$ cat config.mk
export PLATFORM = asap7
export DESIGN_NAME = dcache_ctrl_nway
export DESIGN_NICKNAME = d
export VERILOG_FILES = /design/src/rtl/dcache_pkg.sv /design/src/rtl/dcache_victim_sel.sv /design/src/rtl/dcache_ctrl_nway.sv
export SDC_FILE = /design/constraint.sdc
export NUM_CORES = 1
export LEC_CHECK = 0
export BUFFER_PORTS_ARGS = -buffer_cell BUFx2_ASAP7_75t_R
export CORE_MARGIN = 1
export CORE_UTILIZATION = 38
export CORNER = BC
export DETAILED_ROUTE_END_ITERATION = 6
export PLACE_DENSITY = 0.69
export SKIP_CTS_REPAIR_TIMING = 1
export SLEW_MARGIN = 20
export SYNTH_ARGS = -nofsm -noshare
export SYNTH_HDL_FRONTEND = slang
export SYNTH_HIERARCHICAL = 1
export SYNTH_MINIMUM_KEEP_SIZE = 0
export SYNTH_SLANG_ARGS = --single-unit
$ cat constraint.sdc
# times in ps, capacitances in fF
create_clock -name clk -period 709 [get_ports clk]
set_input_delay 35.45 -clock clk [delete_from_list [all_inputs] [get_ports clk]]
set_output_delay 35.45 -clock clk [all_outputs]
set_load 1 [all_outputs]
$ cat src/rtl/dcache_pkg.sv
// Shared definitions for the n-way data cache controller: FSM states,
// width helpers and burst-channel constants.
package dcache_pkg;

  typedef enum logic [2:0] {
    IDLE    = 3'd0,
    WB_ADDR = 3'd1,
    WB_DATA = 3'd2,
    WB_RESP = 3'd3,
    RD_ADDR = 3'd4,
    RD_DATA = 3'd5,
    DONE    = 3'd6
  } state_t;

  // Refill beats always overwrite the whole word
  localparam logic [3:0] FULL_WSTRB = 4'hF;

  // Word-offset width for a line of line_words 32-bit words
  function automatic int offset_bits(input int line_words);
    return $clog2(line_words);
  endfunction

  // Round-robin pointer width; a direct-mapped cache still keeps one bit
  function automatic int way_bits(input int ways);
    return (ways > 1) ? $clog2(ways) : 1;
  endfunction

endpackage

$ cat src/rtl/dcache_victim_sel.sv
// Victim way selection: lowest invalid way wins, otherwise the per-set
// round-robin pointer picks the way to evict.
module dcache_victim_sel
  import dcache_pkg::*;
#(
  parameter int WAYS     = 2,
  parameter int SET_BITS = 7
) (
  input  logic                clk,
  input  logic                resetn,
  input  logic [SET_BITS-1:0] lookup_index,
  input  logic [WAYS-1:0]     line_valid,
  input  logic                advance,
  input  logic [SET_BITS-1:0] advance_index,
  output logic [WAYS-1:0]     victim,
  output logic                invalid_found
);

  localparam int PW   = way_bits(WAYS);
  localparam int SETS = 2 ** SET_BITS;

  logic [PW-1:0] rr_ptr [SETS];
  logic [PW-1:0] cur_ptr;

  // Pick the lowest invalid way, falling back to the set's round-robin pointer
  always_comb begin
    victim        = '0;
    invalid_found = 1'b0;
    cur_ptr       = rr_ptr[lookup_index];
    for (int w = WAYS - 1; w >= 0; w--) begin
      if (!line_valid[w]) begin
        victim        = '0;
        victim[w]     = 1'b1;
        invalid_found = 1'b1;
      end
    end
    if (!invalid_found) begin
      victim = WAYS'(1) << cur_ptr;
    end
  end

  // Advance the pointer of the refilled set modulo WAYS
  always_ff @(posedge clk or negedge resetn) begin
    if (!resetn) begin
      for (int s = 0; s < SETS; s++) begin
        rr_ptr[s] <= '0;
      end
    end else if (advance) begin
      if (rr_ptr[advance_index] == PW'(WAYS - 1)) begin
        rr_ptr[advance_index] <= '0;
      end else begin
        rr_ptr[advance_index] <= rr_ptr[advance_index] + PW'(1);
      end
    end
  end

endmodule

$ cat src/rtl/dcache_ctrl_nway.sv
// N-way data cache controller: same-cycle hits, dirty-victim write-back
// burst, line refill burst and metadata update.
module dcache_ctrl_nway
  import dcache_pkg::*;
#(
  parameter  int WAYS       = 2,
  parameter  int SET_BITS   = 7,
  parameter  int LINE_WORDS = 8,
  localparam int OW         = offset_bits(LINE_WORDS)
) (
  input  logic                clk,
  input  logic                resetn,
  input  logic                cpu_req,
  input  logic                cpu_wr,
  input  logic [SET_BITS-1:0] cpu_index,
  input  logic [OW-1:0]       cpu_offset,
  input  logic [3:0]          cpu_wstrb,
  input  logic [31:0]         cpu_wdata,
  output logic                cpu_ready,
  input  logic [WAYS-1:0]     hit_way,
  input  logic [WAYS-1:0]     line_valid,
  input  logic [WAYS-1:0]     line_dirty,
  output logic [WAYS-1:0]     arr_way,
  output logic [OW-1:0]       arr_offset,
  output logic                arr_we,
  output logic [3:0]          arr_wstrb,
  output logic [31:0]         arr_wdata,
  input  logic [31:0]         arr_rdata,
  output logic                meta_we,
  output logic                meta_valid,
  output logic                meta_dirty,
  output logic [WAYS-1:0]     victim_way,
  output logic                rd_req,
  input  logic                rd_addr_ok,
  input  logic                rd_data_ok,
  input  logic [31:0]         rd_rdata,
  output logic                wr_req,
  input  logic                wr_addr_ok,
  output logic                wr_valid,
  input  logic                wr_ready,
  output logic [31:0]         wr_wdata,
  output logic                wr_wlast,
  input  logic                wr_resp
);

  localparam logic [OW-1:0] LAST_BEAT = OW'(LINE_WORDS - 1);

  state_t              state;
  logic [OW-1:0]       beat;
  logic [SET_BITS-1:0] miss_index;
  logic                rr_used;
  logic [WAYS-1:0]     sel_victim;
  logic                sel_invalid;
  logic                miss;

  assign miss = cpu_req && (hit_way == '0);

  dcache_victim_sel #(
    .WAYS     (WAYS),
    .SET_BITS (SET_BITS)
  ) u_victim_sel (
    .clk           (clk),
    .resetn        (resetn),
    .lookup_index  (cpu_index),
    .line_valid    (line_valid),
    .advance       ((state == DONE) && rr_used),
    .advance_index (miss_index),
    .victim        (sel_victim),
    .invalid_found (sel_invalid)
  );

  // Miss sequencing: latch the victim, write back if dirty, refill, update metadata
  always_ff @(posedge clk or negedge resetn) begin
    if (!resetn) begin
      state      <= IDLE;
      beat       <= '0;
      victim_way <= '0;
      miss_index <= '0;
      rr_used    <= 1'b0;
    end else begin
      case (state)
        IDLE: begin
          if (miss) begin
            miss_index <= cpu_index;
            victim_way <= sel_victim;
            rr_used    <= !sel_invalid;
            beat       <= '0;
            state      <= (|(sel_victim & line_valid & line_dirty)) ? WB_ADDR : RD_ADDR;
          end
        end
        WB_ADDR: begin
          if (wr_addr_ok) begin
            beat  <= '0;
            state <= WB_DATA;
          end
        end
        WB_DATA: begin
          if (wr_ready) begin
            beat <= beat + OW'(1);
            if (beat == LAST_BEAT) state <= WB_RESP;
          end
        end
        WB_RESP: begin
          if (wr_resp) state <= RD_ADDR;
        end
        RD_ADDR: begin
          if (rd_addr_ok) begin
            beat  <= '0;
            state <= RD_DATA;
          end
        end
        RD_DATA: begin
          if (rd_data_ok) begin
            beat <= beat + OW'(1);
            if (beat == LAST_BEAT) state <= DONE;
          end
        end
        DONE:    state <= IDLE;
        default: state <= IDLE;
      endcase
    end
  end

  // Array, metadata and bus strobes decoded from state; all held at 0 in reset
  always_comb begin
    cpu_ready  = 1'b0;
    arr_way    = '0;
    arr_offset = '0;
    arr_we     = 1'b0;
    arr_wstrb  = '0;
    arr_wdata  = '0;
    meta_we    = 1'b0;
    meta_valid = 1'b0;
    meta_dirty = 1'b0;
    rd_req     = 1'b0;
    wr_req     = 1'b0;
    wr_valid   = 1'b0;
    wr_wdata   = '0;
    wr_wlast   = 1'b0;
    if (resetn) begin
      case (state)
        IDLE: begin
          if (cpu_req && (hit_way != '0)) begin
            cpu_ready  = 1'b1;
            arr_way    = hit_way;
            arr_offset = cpu_offset;
            if (cpu_wr) begin
              arr_we     = 1'b1;
              arr_wstrb  = cpu_wstrb;
              arr_wdata  = cpu_wdata;
              meta_we    = 1'b1;
              meta_valid = 1'b1;
              meta_dirty = 1'b1;
            end
          end
        end
        WB_ADDR: wr_req = 1'b1;
        WB_DATA: begin
          arr_way    = victim_way;
          arr_offset = beat;
          wr_valid   = 1'b1;
          wr_wdata   = arr_rdata;
          wr_wlast   = (beat == LAST_BEAT);
        end
        RD_ADDR: rd_req = 1'b1;
        RD_DATA: begin
          arr_way    = victim_way;
          arr_offset = beat;
          if (rd_data_ok) begin
            arr_we    = 1'b1;
            arr_wstrb = FULL_WSTRB;
            arr_wdata = rd_rdata;
          end
        end
        DONE: begin
          arr_way    = victim_way;
          meta_we    = 1'b1;
          meta_valid = 1'b1;
          meta_dirty = 1'b0;
        end
        default: ;
      endcase
    end
  end

endmodule

==> metrics.yaml, run 1 <==
outcome: "complete, no violations"
slew_headroom: 0.4528
slowest_stage: "AO221x1"
cts_root_buffer: "BUFx4"
drt_wl_total_um: 4430
ant_nets: 0
cp_max_fo: 33
track_usage: 0.1046
endpoint_kind: "flip-flop"
drtIter0Drc: 448
worst_pin_slew_ps: 175.1
initial_utilization: 0.3832
drtPass1Iterations: 4
numCtsBuffers: 17
clk_latency_ps: 64
synth_warnings: 33
dp_hpwl_um: 3155
viasPerCell: 8.026
gp_congestion: 0.6313
port_buffers: 208
setup-tns-final_ps: 0
period_share: 0.6457
syn_area_um2: 153.8
ys_top_cells_by_area: "DFFASRHQNx1 (35%), NOR2x1 (8.6%), AND2x2 (7.8%), AO21x1 (7.1%), NAND2x1 (4.8%)"
num-fill-cells: 1937
ff2ff_path_depth: 9
grt_max_degree: 88
ir_drop_v: 0.002612
clock_path_buffers: 2
cts_tree: "built"
cts.sinks: 144
dieArea_um2: 489.2
ys_seq_area_frac: 0.3549
finalClockSkew_ps: 4.188
worstHoldPathCells: 2
synth_common_cells: "NOR2x1 (151), DFFASRHQNx1 (144), AND2x2 (138), AO21x1 (125), INVx1 (95)"
hp-class: "primary input to flip-flop"
wl_per_cell_um: 2.659
synth_top_area_share: 0.3549
syn_inst: 1210
grt_overflow: 0
die_h_um: 22.12
arrival_ps: 506
grt_pass1_vias: 11160
die_x_um: 22.12
area_delta_synth_final_pct: 15.63
cp.depth: 9
drc_errors: 0
nets: 1630
drv_slew: 0
rsz0062_at_grt: "no"
cellPowerDensity_mw_per_mm2: 7162
grt_pass1_wl_um: 6395
cp_data_required_time_ps: 757
ys.flop_type: "DFFASRHQNx1"
cap_viol_max_count: 0
async_flop_share: 1.000
cp_top_family: "simple AND/OR/NAND/NOR gates"
path_clk_slew_ps: 12
setup.worst_path.class: "flip-flop to flip-flop"
postSynthAreaPerCell_um2: 0.1271
drive_gt1_frac: 0.3643
hold_ws_ps: 4.984
dp.cells: 1625
layoutNonFillerInstCount: 1666
htreeDepth: 4
fmax_mhz: 2184
ys_ff_latch: 144
cp-start-kind: "flip-flop"
cp_cell_sequence: "INVx1, NOR2x1, NAND2x1, OA222x2, AND4x1, OR3x1, AO221x1, BUFx3, AO21x2"
vias: 13370
power_mw: 1.274
critical_path.max_stage_delay_ps: 65
core_um2: 401.4
ioPinCount: 209
synthDistinctLibCells: 48
yosysMostFrequentCell: "NOR2x1"
path_buf_inv: 2
fin_crit_ps: 457.8
finalCoreUtilization: 0.4431
diodes: 0
leakagePower_nw: 101.1
synth_top_area_cell: "DFFASRHQNx1"
hold_violations: 0
core.rowCount: 74
finalSetupViolCount: 0
## metrics by stage
| stage | cell area (um2) | setup WS, ps |
|---|---|---|
| after global routing | 177.8 | 248.3 |
| after floorplan | 160.0 | 360.2 |
| after detailed placement | 171.8 | 273.9 |
| after global placement | 171.8 | 277.3 |
| after CTS | 176.9 | 269.0 |
| final | 177.8 | 251.2 |
## placed cells by master (no fill, tap or decap), types with 3 or more instances in the layout
cell type    Yosys  routed
OAI22x1         16      16
INVx2            3       3
AOI21x1          5       5
INVx3            0       4
OR3x1           18      18
OR4x1           15      15
AO21x1         125     125
AND2x2         138     138
OA33x2           5       5
AND4x1           7       7
AO221x1          5       5
AO22x1           3       3
OR2x2            8       8
OA22x2          16      16
NAND2x1         84      84
DFFASRHQNx1    144     144
AO32x1          44      44
AOI22x1         11      11
TIEHIx1          2     144
AND3x1          77      77
OR5x1            6       6
AO21x2          40      40
BUFx2           60     214
AOI221x1         4       4
AO33x2           3       3
INVx1           95      95
OA211x2         59      59
OA21x2          11      11
AND5x1           8       8
BUFx3           13       7
BUFx10           0      16
NOR2x1         151     151
INVx4            2       7
BUFx12           0       3
## final cells by class
cell class	instances	area, um2	area share
Clock buffer	21	4.243	0.02386
Timing Repair Buffer	222	16.53	0.09297
Multi-Input combinational cell	876	86.43	0.4860
Clock inverter	11	0.9331	0.005247
Inverter	100	4.505	0.02533
Tie cell	144	6.299	0.03542
Sequential cell	144	54.59	0.3069
Tap cell	148	4.316	0.02427
## sequential cells by signal, indices dropped and copies added (netlist names)
signal / count
beat: 3
victim_way: 2
miss_index: 7
u_victim_sel/rr_ptr: 128
state: 3
rr_used: 1
## final timing paths
| kind | start | end | slack [ps] |
|---|---|---|---|
| hold reg to reg | beat[2] | beat[2] | 41 |
| hold / removal | cpu_index[3] | miss_index[3] | 5 |
| setup / recovery | miss_index[0] | u_victim_sel/rr_ptr[52] | 251 |
| setup reg to reg | miss_index[0] | u_victim_sel/rr_ptr[52] | 251 |
| min in group asynchronous | resetn | u_victim_sel/rr_ptr[14] | 18 |
| max in group asynchronous | resetn | u_victim_sel/rr_ptr[72] | 624 |
## layer usage
layer | part of all wire | global-route usage | vias up | wire length, um
M6 | 0 | 0 | 0 | 0
M2 | 0.35 | 0.2498 | 7383 | 1529
M7 | 0 | 0 | - | 0
M1 | - | - | 4688 | -
M5 | 0.012 | 0.01282 | 2 | 53
M3 | 0.47 | 0.2095 | 1241 | 2082
M4 | 0.17 | 0.03907 | 57 | 763
## power by group
part	switching (mW)	internal [mW]
clock	0.135	0.177
sequential	0.0728	0.288
combinational	0.366	0.235
total	0.573	0.700
## kinds of logic after synthesis
group,Yosys count,synth area share
flip-flops,144,0.3549
AND/OR/NAND/NOR,522,0.3058
AO/OA/AOI/OAI,354,0.2561
buffers and inverters,188,0.08257
other,2,0.0005688
## worst register-to-register path, delay by kind of cell, from the launching register on
family / cells / stage delay, ps
AO/OA/AOI/OAI: 3 / 151
buffers and inverters: 2 / 103
flip-flops: 1 / 44
AND/OR/NAND/NOR: 4 / 145
Note: power is estimated with default switching activity, not from simulation.
==> inputs of run 2 (changes only) <==
--- a/config.mk
+++ b/config.mk
@@ -5,12 +5,13 @@
 export SDC_FILE = /design/constraint.sdc
 export NUM_CORES = 1
 export LEC_CHECK = 0
+export ABC_AREA = 1
 export BUFFER_PORTS_ARGS = -buffer_cell BUFx2_ASAP7_75t_R
 export CORE_MARGIN = 1
 export CORE_UTILIZATION = 38
 export CORNER = BC
 export DETAILED_ROUTE_END_ITERATION = 6
-export PLACE_DENSITY = 0.69
+export PLACE_DENSITY = 0.68
 export SKIP_CTS_REPAIR_TIMING = 1
 export SLEW_MARGIN = 20
 export SYNTH_ARGS = -nofsm -noshare
==> constraint.sdc (replaced) <==
# times in ps, capacitances in fF
create_clock -name clk -period 475 [get_ports clk]
set_input_delay 23.75 -clock clk [delete_from_list [all_inputs] [get_ports clk]]
set_output_delay 23.75 -clock clk [all_outputs]
set_load 1 [all_outputs]
==> metrics.yaml, run 2 <==
outcome: "complete, no violations"
finalClockSkew_ps: 6.068  # +1.880 ps
hold_ws_ps: 2.538  # -2.446 ps
async_flop_share: 1.000  # unchanged
largest_register_ffs: 128  # unchanged
cts.sinks: 144  # unchanged
ys_seq_area_frac: 0.2766  # -0.07828
ir_drop_v: 0.004158  # +59%
worst_pin_slew_ps: 234.2  # +59.08 ps
port_buffers: 208  # unchanged
slew_headroom: 0.2682  # -0.1846
power_mw: 1.851  # +45%
core.rowCount: 84  # +14%
postSynthAreaPerCell_um2: 0.1176  # -7.5%
synth_warnings: 33  # unchanged
drtIter0Drc: 260  # -42%
path_buf_inv: 3  # +1
fin_crit_ps: 384.6  # -73.21 ps
initial_utilization: 0.3827  # -0.0005028
nets: 2069  # +27%
clk_latency_ps: 61  # -3 ps
dp_hpwl_um: 3417  # +8.3%
cp_top_family: "buffers and inverters"
syn_area_um2: 197.3  # +28%
synthDistinctLibCells: 33  # -31%
clock_path_buffers: 2  # unchanged
slowest_stage: "NAND2x2"
path_clk_slew_ps: 11  # about the same
grt_pass1_wl_um: 7778  # +22%
hp-class: "primary input to flip-flop"
core_um2: 515.6  # +28%
synth_top_area_share: 0.2766  # -0.07828
area_delta_synth_final_pct: 11.98
setup-tns-final_ps: 0  # unchanged
yosysMostFrequentCell: "NAND2x1"
wl_per_cell_um: 2.400  # -9.8%
rsz0062_at_grt: "no"
grt_max_degree: 93  # +5.7%
finalSetupViolCount: 0  # unchanged
ioPinCount: 209  # unchanged
htreeDepth: 4  # unchanged
diodes: 0  # unchanged
hold_violations: 0  # unchanged
ant_nets: 0  # unchanged
cp_max_fo: 76  # +130%
fmax_mhz: 2600  # +19%
ys_ff_latch: 144  # unchanged
critical_path.max_stage_delay_ps: 50  # -15 ps
grt_pass1_vias: 14060  # +26%
drv_slew: 0  # unchanged
arrival_ps: 428  # -78 ps
ys_top_cells_by_area: "DFFASRHQNx1 (28%), OAI21x1 (16%), NAND2x1 (15%), NOR2x1 (8.5%), AOI21x1 (8.3%)"
finalCoreUtilization: 0.4285  # -0.01457
ys.flop_type: "DFFASRHQNx1"
drive_gt1_frac: 0.2110  # -0.1533
final_common_cell: "NAND2x1"
cts_tree: "built"
dp.cells: 2087  # +28%
viasPerCell: 7.350  # -8.4%
cellPowerDensity_mw_per_mm2: 8376  # +17%
cts_root_buffer: "BUFx8"
layoutNonFillerInstCount: 2125  # +28%
leakagePower_nw: 126.3  # +25%
syn_inst: 1678  # +39%
numCtsBuffers: 17  # unchanged
synth_top_area_cell: "DFFASRHQNx1"
num-fill-cells: 2564  # +32%
cp-start-kind: "flip-flop"
drc_errors: 0  # unchanged
endpoint_kind: "flip-flop"
die_h_um: 24.79  # +12%
drt_wl_total_um: 5099  # +15%
final_cell_mix: "NAND2x1 (329), OAI21x1 (270), BUFx2 (215)"
regMostFlops: "u_victim_sel/rr_ptr"
grt_overflow: 0  # unchanged
reg_top3: "u_victim_sel/rr_ptr x128, miss_index x7"
drtPass1Iterations: 4  # unchanged
period_share: 0.8097  # +0.1640
vias: 15620  # +17%
gp_congestion: 0.6604  # +4.6%
track_usage: 0.1001  # -0.004510
die_x_um: 24.79  # +12%
cp_data_required_time_ps: 518  # -239 ps
dieArea_um2: 614.4  # +26%
cp_cell_sequence: "INVx2, BUFx6f, OR2x2, AOI21x1, OAI21x1, AOI21x1, NOR2x1, AOI21x1, OAI21x1, NAND2x2, BUFx6f, OAI21x1"
setup.worst_path.class: "flip-flop to flip-flop"
synth_common_cells: "NAND2x1 (329), OAI21x1 (270), NOR2x1 (191), INVx1 (163), DFFASRHQNx1 (144)"
cap_viol_max_count: 0  # unchanged
-- run 2: worst min-delay path, cell delays in order --
cell     delay (ps)
BUFx2            15
OAI21x1           9
AND3x1           13
AO21x1           12
-- run 2: final cells by class --
cell class / instances / area, um2 / share of cell area
timing repair buffer: 231 / 17.76 / 0.08037
clock buffer: 26 / 6.867 / 0.03108
multi-input combinational: 1235 / 122.3 / 0.5535
tap: 168 / 4.899 / 0.02217
sequential: 144 / 54.59 / 0.2470
clock inverter: 6 / 0.4957 / 0.002243
inverter: 171 / 7.742 / 0.03504
tie: 144 / 6.299 / 0.02851
-- run 2: cells by family (layout without fill, tap and decap cells) --
| logic type | after synthesis | in the layout | synth area share |
|---|---|---|---|
| AND/OR/NAND/NOR | 657 | 657 | 0.2964 |
| AO/OA/AOI/OAI | 578 | 578 | 0.3234 |
| flip-flops | 144 | 144 | 0.2766 |
| other | 2 | 144 | 0.0004433 |
| buffers and inverters | 297 | 434 | 0.1031 |
-- run 2: final timing paths --
| kind | start | end | slack, ps | cells after the start |
|---|---|---|---|---|
| min in group asynchronous | resetn | u_victim_sel/rr_ptr[2] | 18 | 3 |
| worst min-delay path | line_valid[0] | victim_way[0] | 3 | 4 |
| max in group asynchronous | resetn | u_victim_sel/rr_ptr[84] | 290 | 4 |
| worst max register to register | miss_index[0] | u_victim_sel/rr_ptr[14] | 90 | 12 |
| worst max-delay path | miss_index[0] | u_victim_sel/rr_ptr[14] | 90 | 12 |
| worst min register to register | rr_used | rr_used | 49 | 2 |
-- run 2: through the flow --
| step | area [um2] | worst slack [ps] |
|---|---|---|
| 2_1_floorplan | 203.5 | 201.2 |
| 6_report | 221.0 | 90.38 |
| 5_1_grt | 221.0 | 82.53 |
| 4_1_cts | 220.5 | 101.0 |
| 3_3_place_gp | 213.2 | 102.9 |
| 3_5_place_dp | 213.2 | 104.7 |
-- run 2: routing by layer --
layer  global-route usage  up-vias  wire length [um]
M1                      -     5791                 -
M2                 0.2346     8706              1887
M3                 0.2074     1072              2516
M4                0.02630       49               628
M5                0.01599        0                67
M6                      0        0                 0
M7                      0        -                 0
-- run 2: power breakdown --
group | switching (mW) | internal [mW] | leakage [nW]
Combinational | 0.617 | 0.223 | 105
Sequential | 0.0427 | 0.333 | 14.5
Clock | 0.219 | 0.415 | 7.15
==> inputs of run 3 (changes only) <==
==> constraint.sdc (replaced) <==
# times in ps, capacitances in fF
create_clock -name clk -period 355 [get_ports clk]
set_input_delay 17.75 -clock clk [delete_from_list [all_inputs] [get_ports clk]]
set_output_delay 17.75 -clock clk [all_outputs]
set_load 1 [all_outputs]
==> metrics.yaml, run 3 (synthesis results as in run 2) <==
area_delta_synth_final_pct: 13.29
drtIter0Drc: 328  # +26%
die_x_um: 24.79  # unchanged
grt_pass1_vias: 14130  # +0.48%
gp_congestion: 0.6624  # +0.30%
cap_viol_max_count: 0  # unchanged
endpoint_kind: "flip-flop"
grt_overflow: 0  # unchanged
final_common_cell: "NAND2x1"
fin_crit_ps: 341.4  # -43.20 ps
leakagePower_nw: 128.7  # +1.9%
grt_pass1_wl_um: 7824  # +0.59%
cp_data_required_time_ps: 397  # -121 ps
track_usage: 0.1004  # +0.0003272
drive_gt1_frac: 0.2190  # +0.007981
rsz0062_at_grt: "no"
hp-class: "primary input to asynchronous set/reset pin"
setup.worst_path.class: "flip-flop to flip-flop"
cp_max_fo: 50  # -34%
cts_root_buffer: "BUFx8"
drv_slew: 0  # unchanged
outcome: "complete, no violations"
port_buffers: 208  # unchanged
finalClockSkew_ps: 5.792  # -0.2758 ps
wl_per_cell_um: 2.416  # +0.68%
ant_nets: 0  # unchanged
path_clk_slew_ps: 10  # about the same
cts_tree: "built"
dieArea_um2: 614.4  # unchanged
regMostFlops: "u_victim_sel/rr_ptr"
r2r_setup_slack_ps: 14  # -77 ps
nets: 2089  # +0.97%
ir_drop_v: 0.004497  # +8.2%
grt_max_degree: 99  # +6.5%
diodes: 0  # unchanged
slew_headroom: 0.4461  # +0.1779
numCtsBuffers: 17  # unchanged
viasPerCell: 7.364  # +0.20%
clk_latency_ps: 62  # about the same
drt_wl_total_um: 5182  # +1.6%
dp.cells: 2102  # +0.72%
worst_pin_slew_ps: 177.3  # -56.93 ps
cts.sinks: 144  # unchanged
clock_path_buffers: 2  # unchanged
reg_top3: "u_victim_sel/rr_ptr x128, miss_index x7"
hold_violations: 0  # unchanged
cellPowerDensity_mw_per_mm2: 11310  # +35%
ioPinCount: 209  # unchanged
largest_register_ffs: 128  # unchanged
cp_cell_sequence: "INVx2, BUFx6f, BUFx6f, NOR2x1, OA21x2, OAI21x1, AOI21x1, NOR2x1, AOI21x1, OAI21x1, NAND2x2, BUFx6f, OAI21x1"
drtPass1Iterations: 4  # unchanged
setup-tns-final_ps: 0  # unchanged
final_cell_mix: "NAND2x1 (329), OAI21x1 (270), BUFx2 (217)"
fmax_mhz: 2929  # +13%
htreeDepth: 4  # unchanged
cp-start-kind: "flip-flop"
drc_errors: 0  # unchanged
period_share: 0.9618  # +0.1520
slowest_stage: "DFFASRHQNx1"
arrival_ps: 384  # -44 ps
vias: 15800  # +1.1%
core_um2: 515.6  # unchanged
initial_utilization: 0.3827  # unchanged
critical_path.max_stage_delay_ps: 42  # -8 ps
layoutNonFillerInstCount: 2145  # +0.94%
die_h_um: 24.79  # unchanged
dp_hpwl_um: 3544  # +3.7%
finalSetupViolCount: 0  # unchanged
core.rowCount: 84  # unchanged
-- run 3: through the flow --
step | util | setup WS (ps) | instance area [um2] | power [mW] | hold slack [ps]
after floorplan | - | 87.23 | 203.5 | 1.517 | 0.8465
final | 0.4335 | 13.58 | 223.5 | 2.529 | 2.728
after CTS | 0.4320 | 22.78 | 222.7 | 2.524 | -39.48
after detailed placement | 0.4172 | 49.91 | 215.1 | 1.649 | 30.66
after global routing | 0.4335 | 8.982 | 223.5 | 2.596 | 1.405
after global placement | 0.4172 | 46.59 | 215.1 | 1.640 | 31.52
-- run 3: worst paths after layout --
| check | start | to | cells after the start |
|---|---|---|---|
| max | miss_index[0] | u_victim_sel/rr_ptr[117] | 13 |
| min | resetn | u_victim_sel/rr_ptr[62] | 3 |
| max reg2reg | miss_index[0] | u_victim_sel/rr_ptr[117] | 13 |
| min reg2reg | rr_used | rr_used | 2 |
| max in group asynchronous | resetn | u_victim_sel/rr_ptr[50] | 4 |
| min in group clk | rd_data_ok | beat[1] | 5 |
-- run 3: worst max-delay path: cells and delay by family (launching register included) --
| kind | cells | cell delay, ps |
|---|---|---|
| AOI/OAI and AO/OA | 6 | 87 |
| buffers and inverters | 4 | 95 |
| DFF | 1 | 42 |
| and+or+nand+nor | 3 | 35 |
-- run 3: layout make-up --
cell class | count | area, um2
flip-flops and latches | 144 | 54.59
multi-input cells | 1235 | 122.3
well taps | 168 | 4.899
repair buffers | 251 | 20.08
tie cells | 144 | 6.299
inverters | 171 | 7.742
fillers | 2542 | 292.1
clock buffers | 26 | 7.173
clock inverters | 6 | 0.4520
-- run 3: layer usage --
layer  vias to the layer above  routed length (um)  GRT usage
M7                           -                   0          0
M6                           0                   0          0
M5                           0                  90    0.01803
M4                          59                 660    0.02826
M3                        1130                2508     0.2038
M2                        8776                1923     0.2373
M1                        5831                   -          -
-- run 3: where the power goes --
group	internal, mW	total, mW	switching (mW)
registers	0.446	0.497	0.0508
clock network	0.581	0.874	0.293
logic	0.320	1.16	0.837
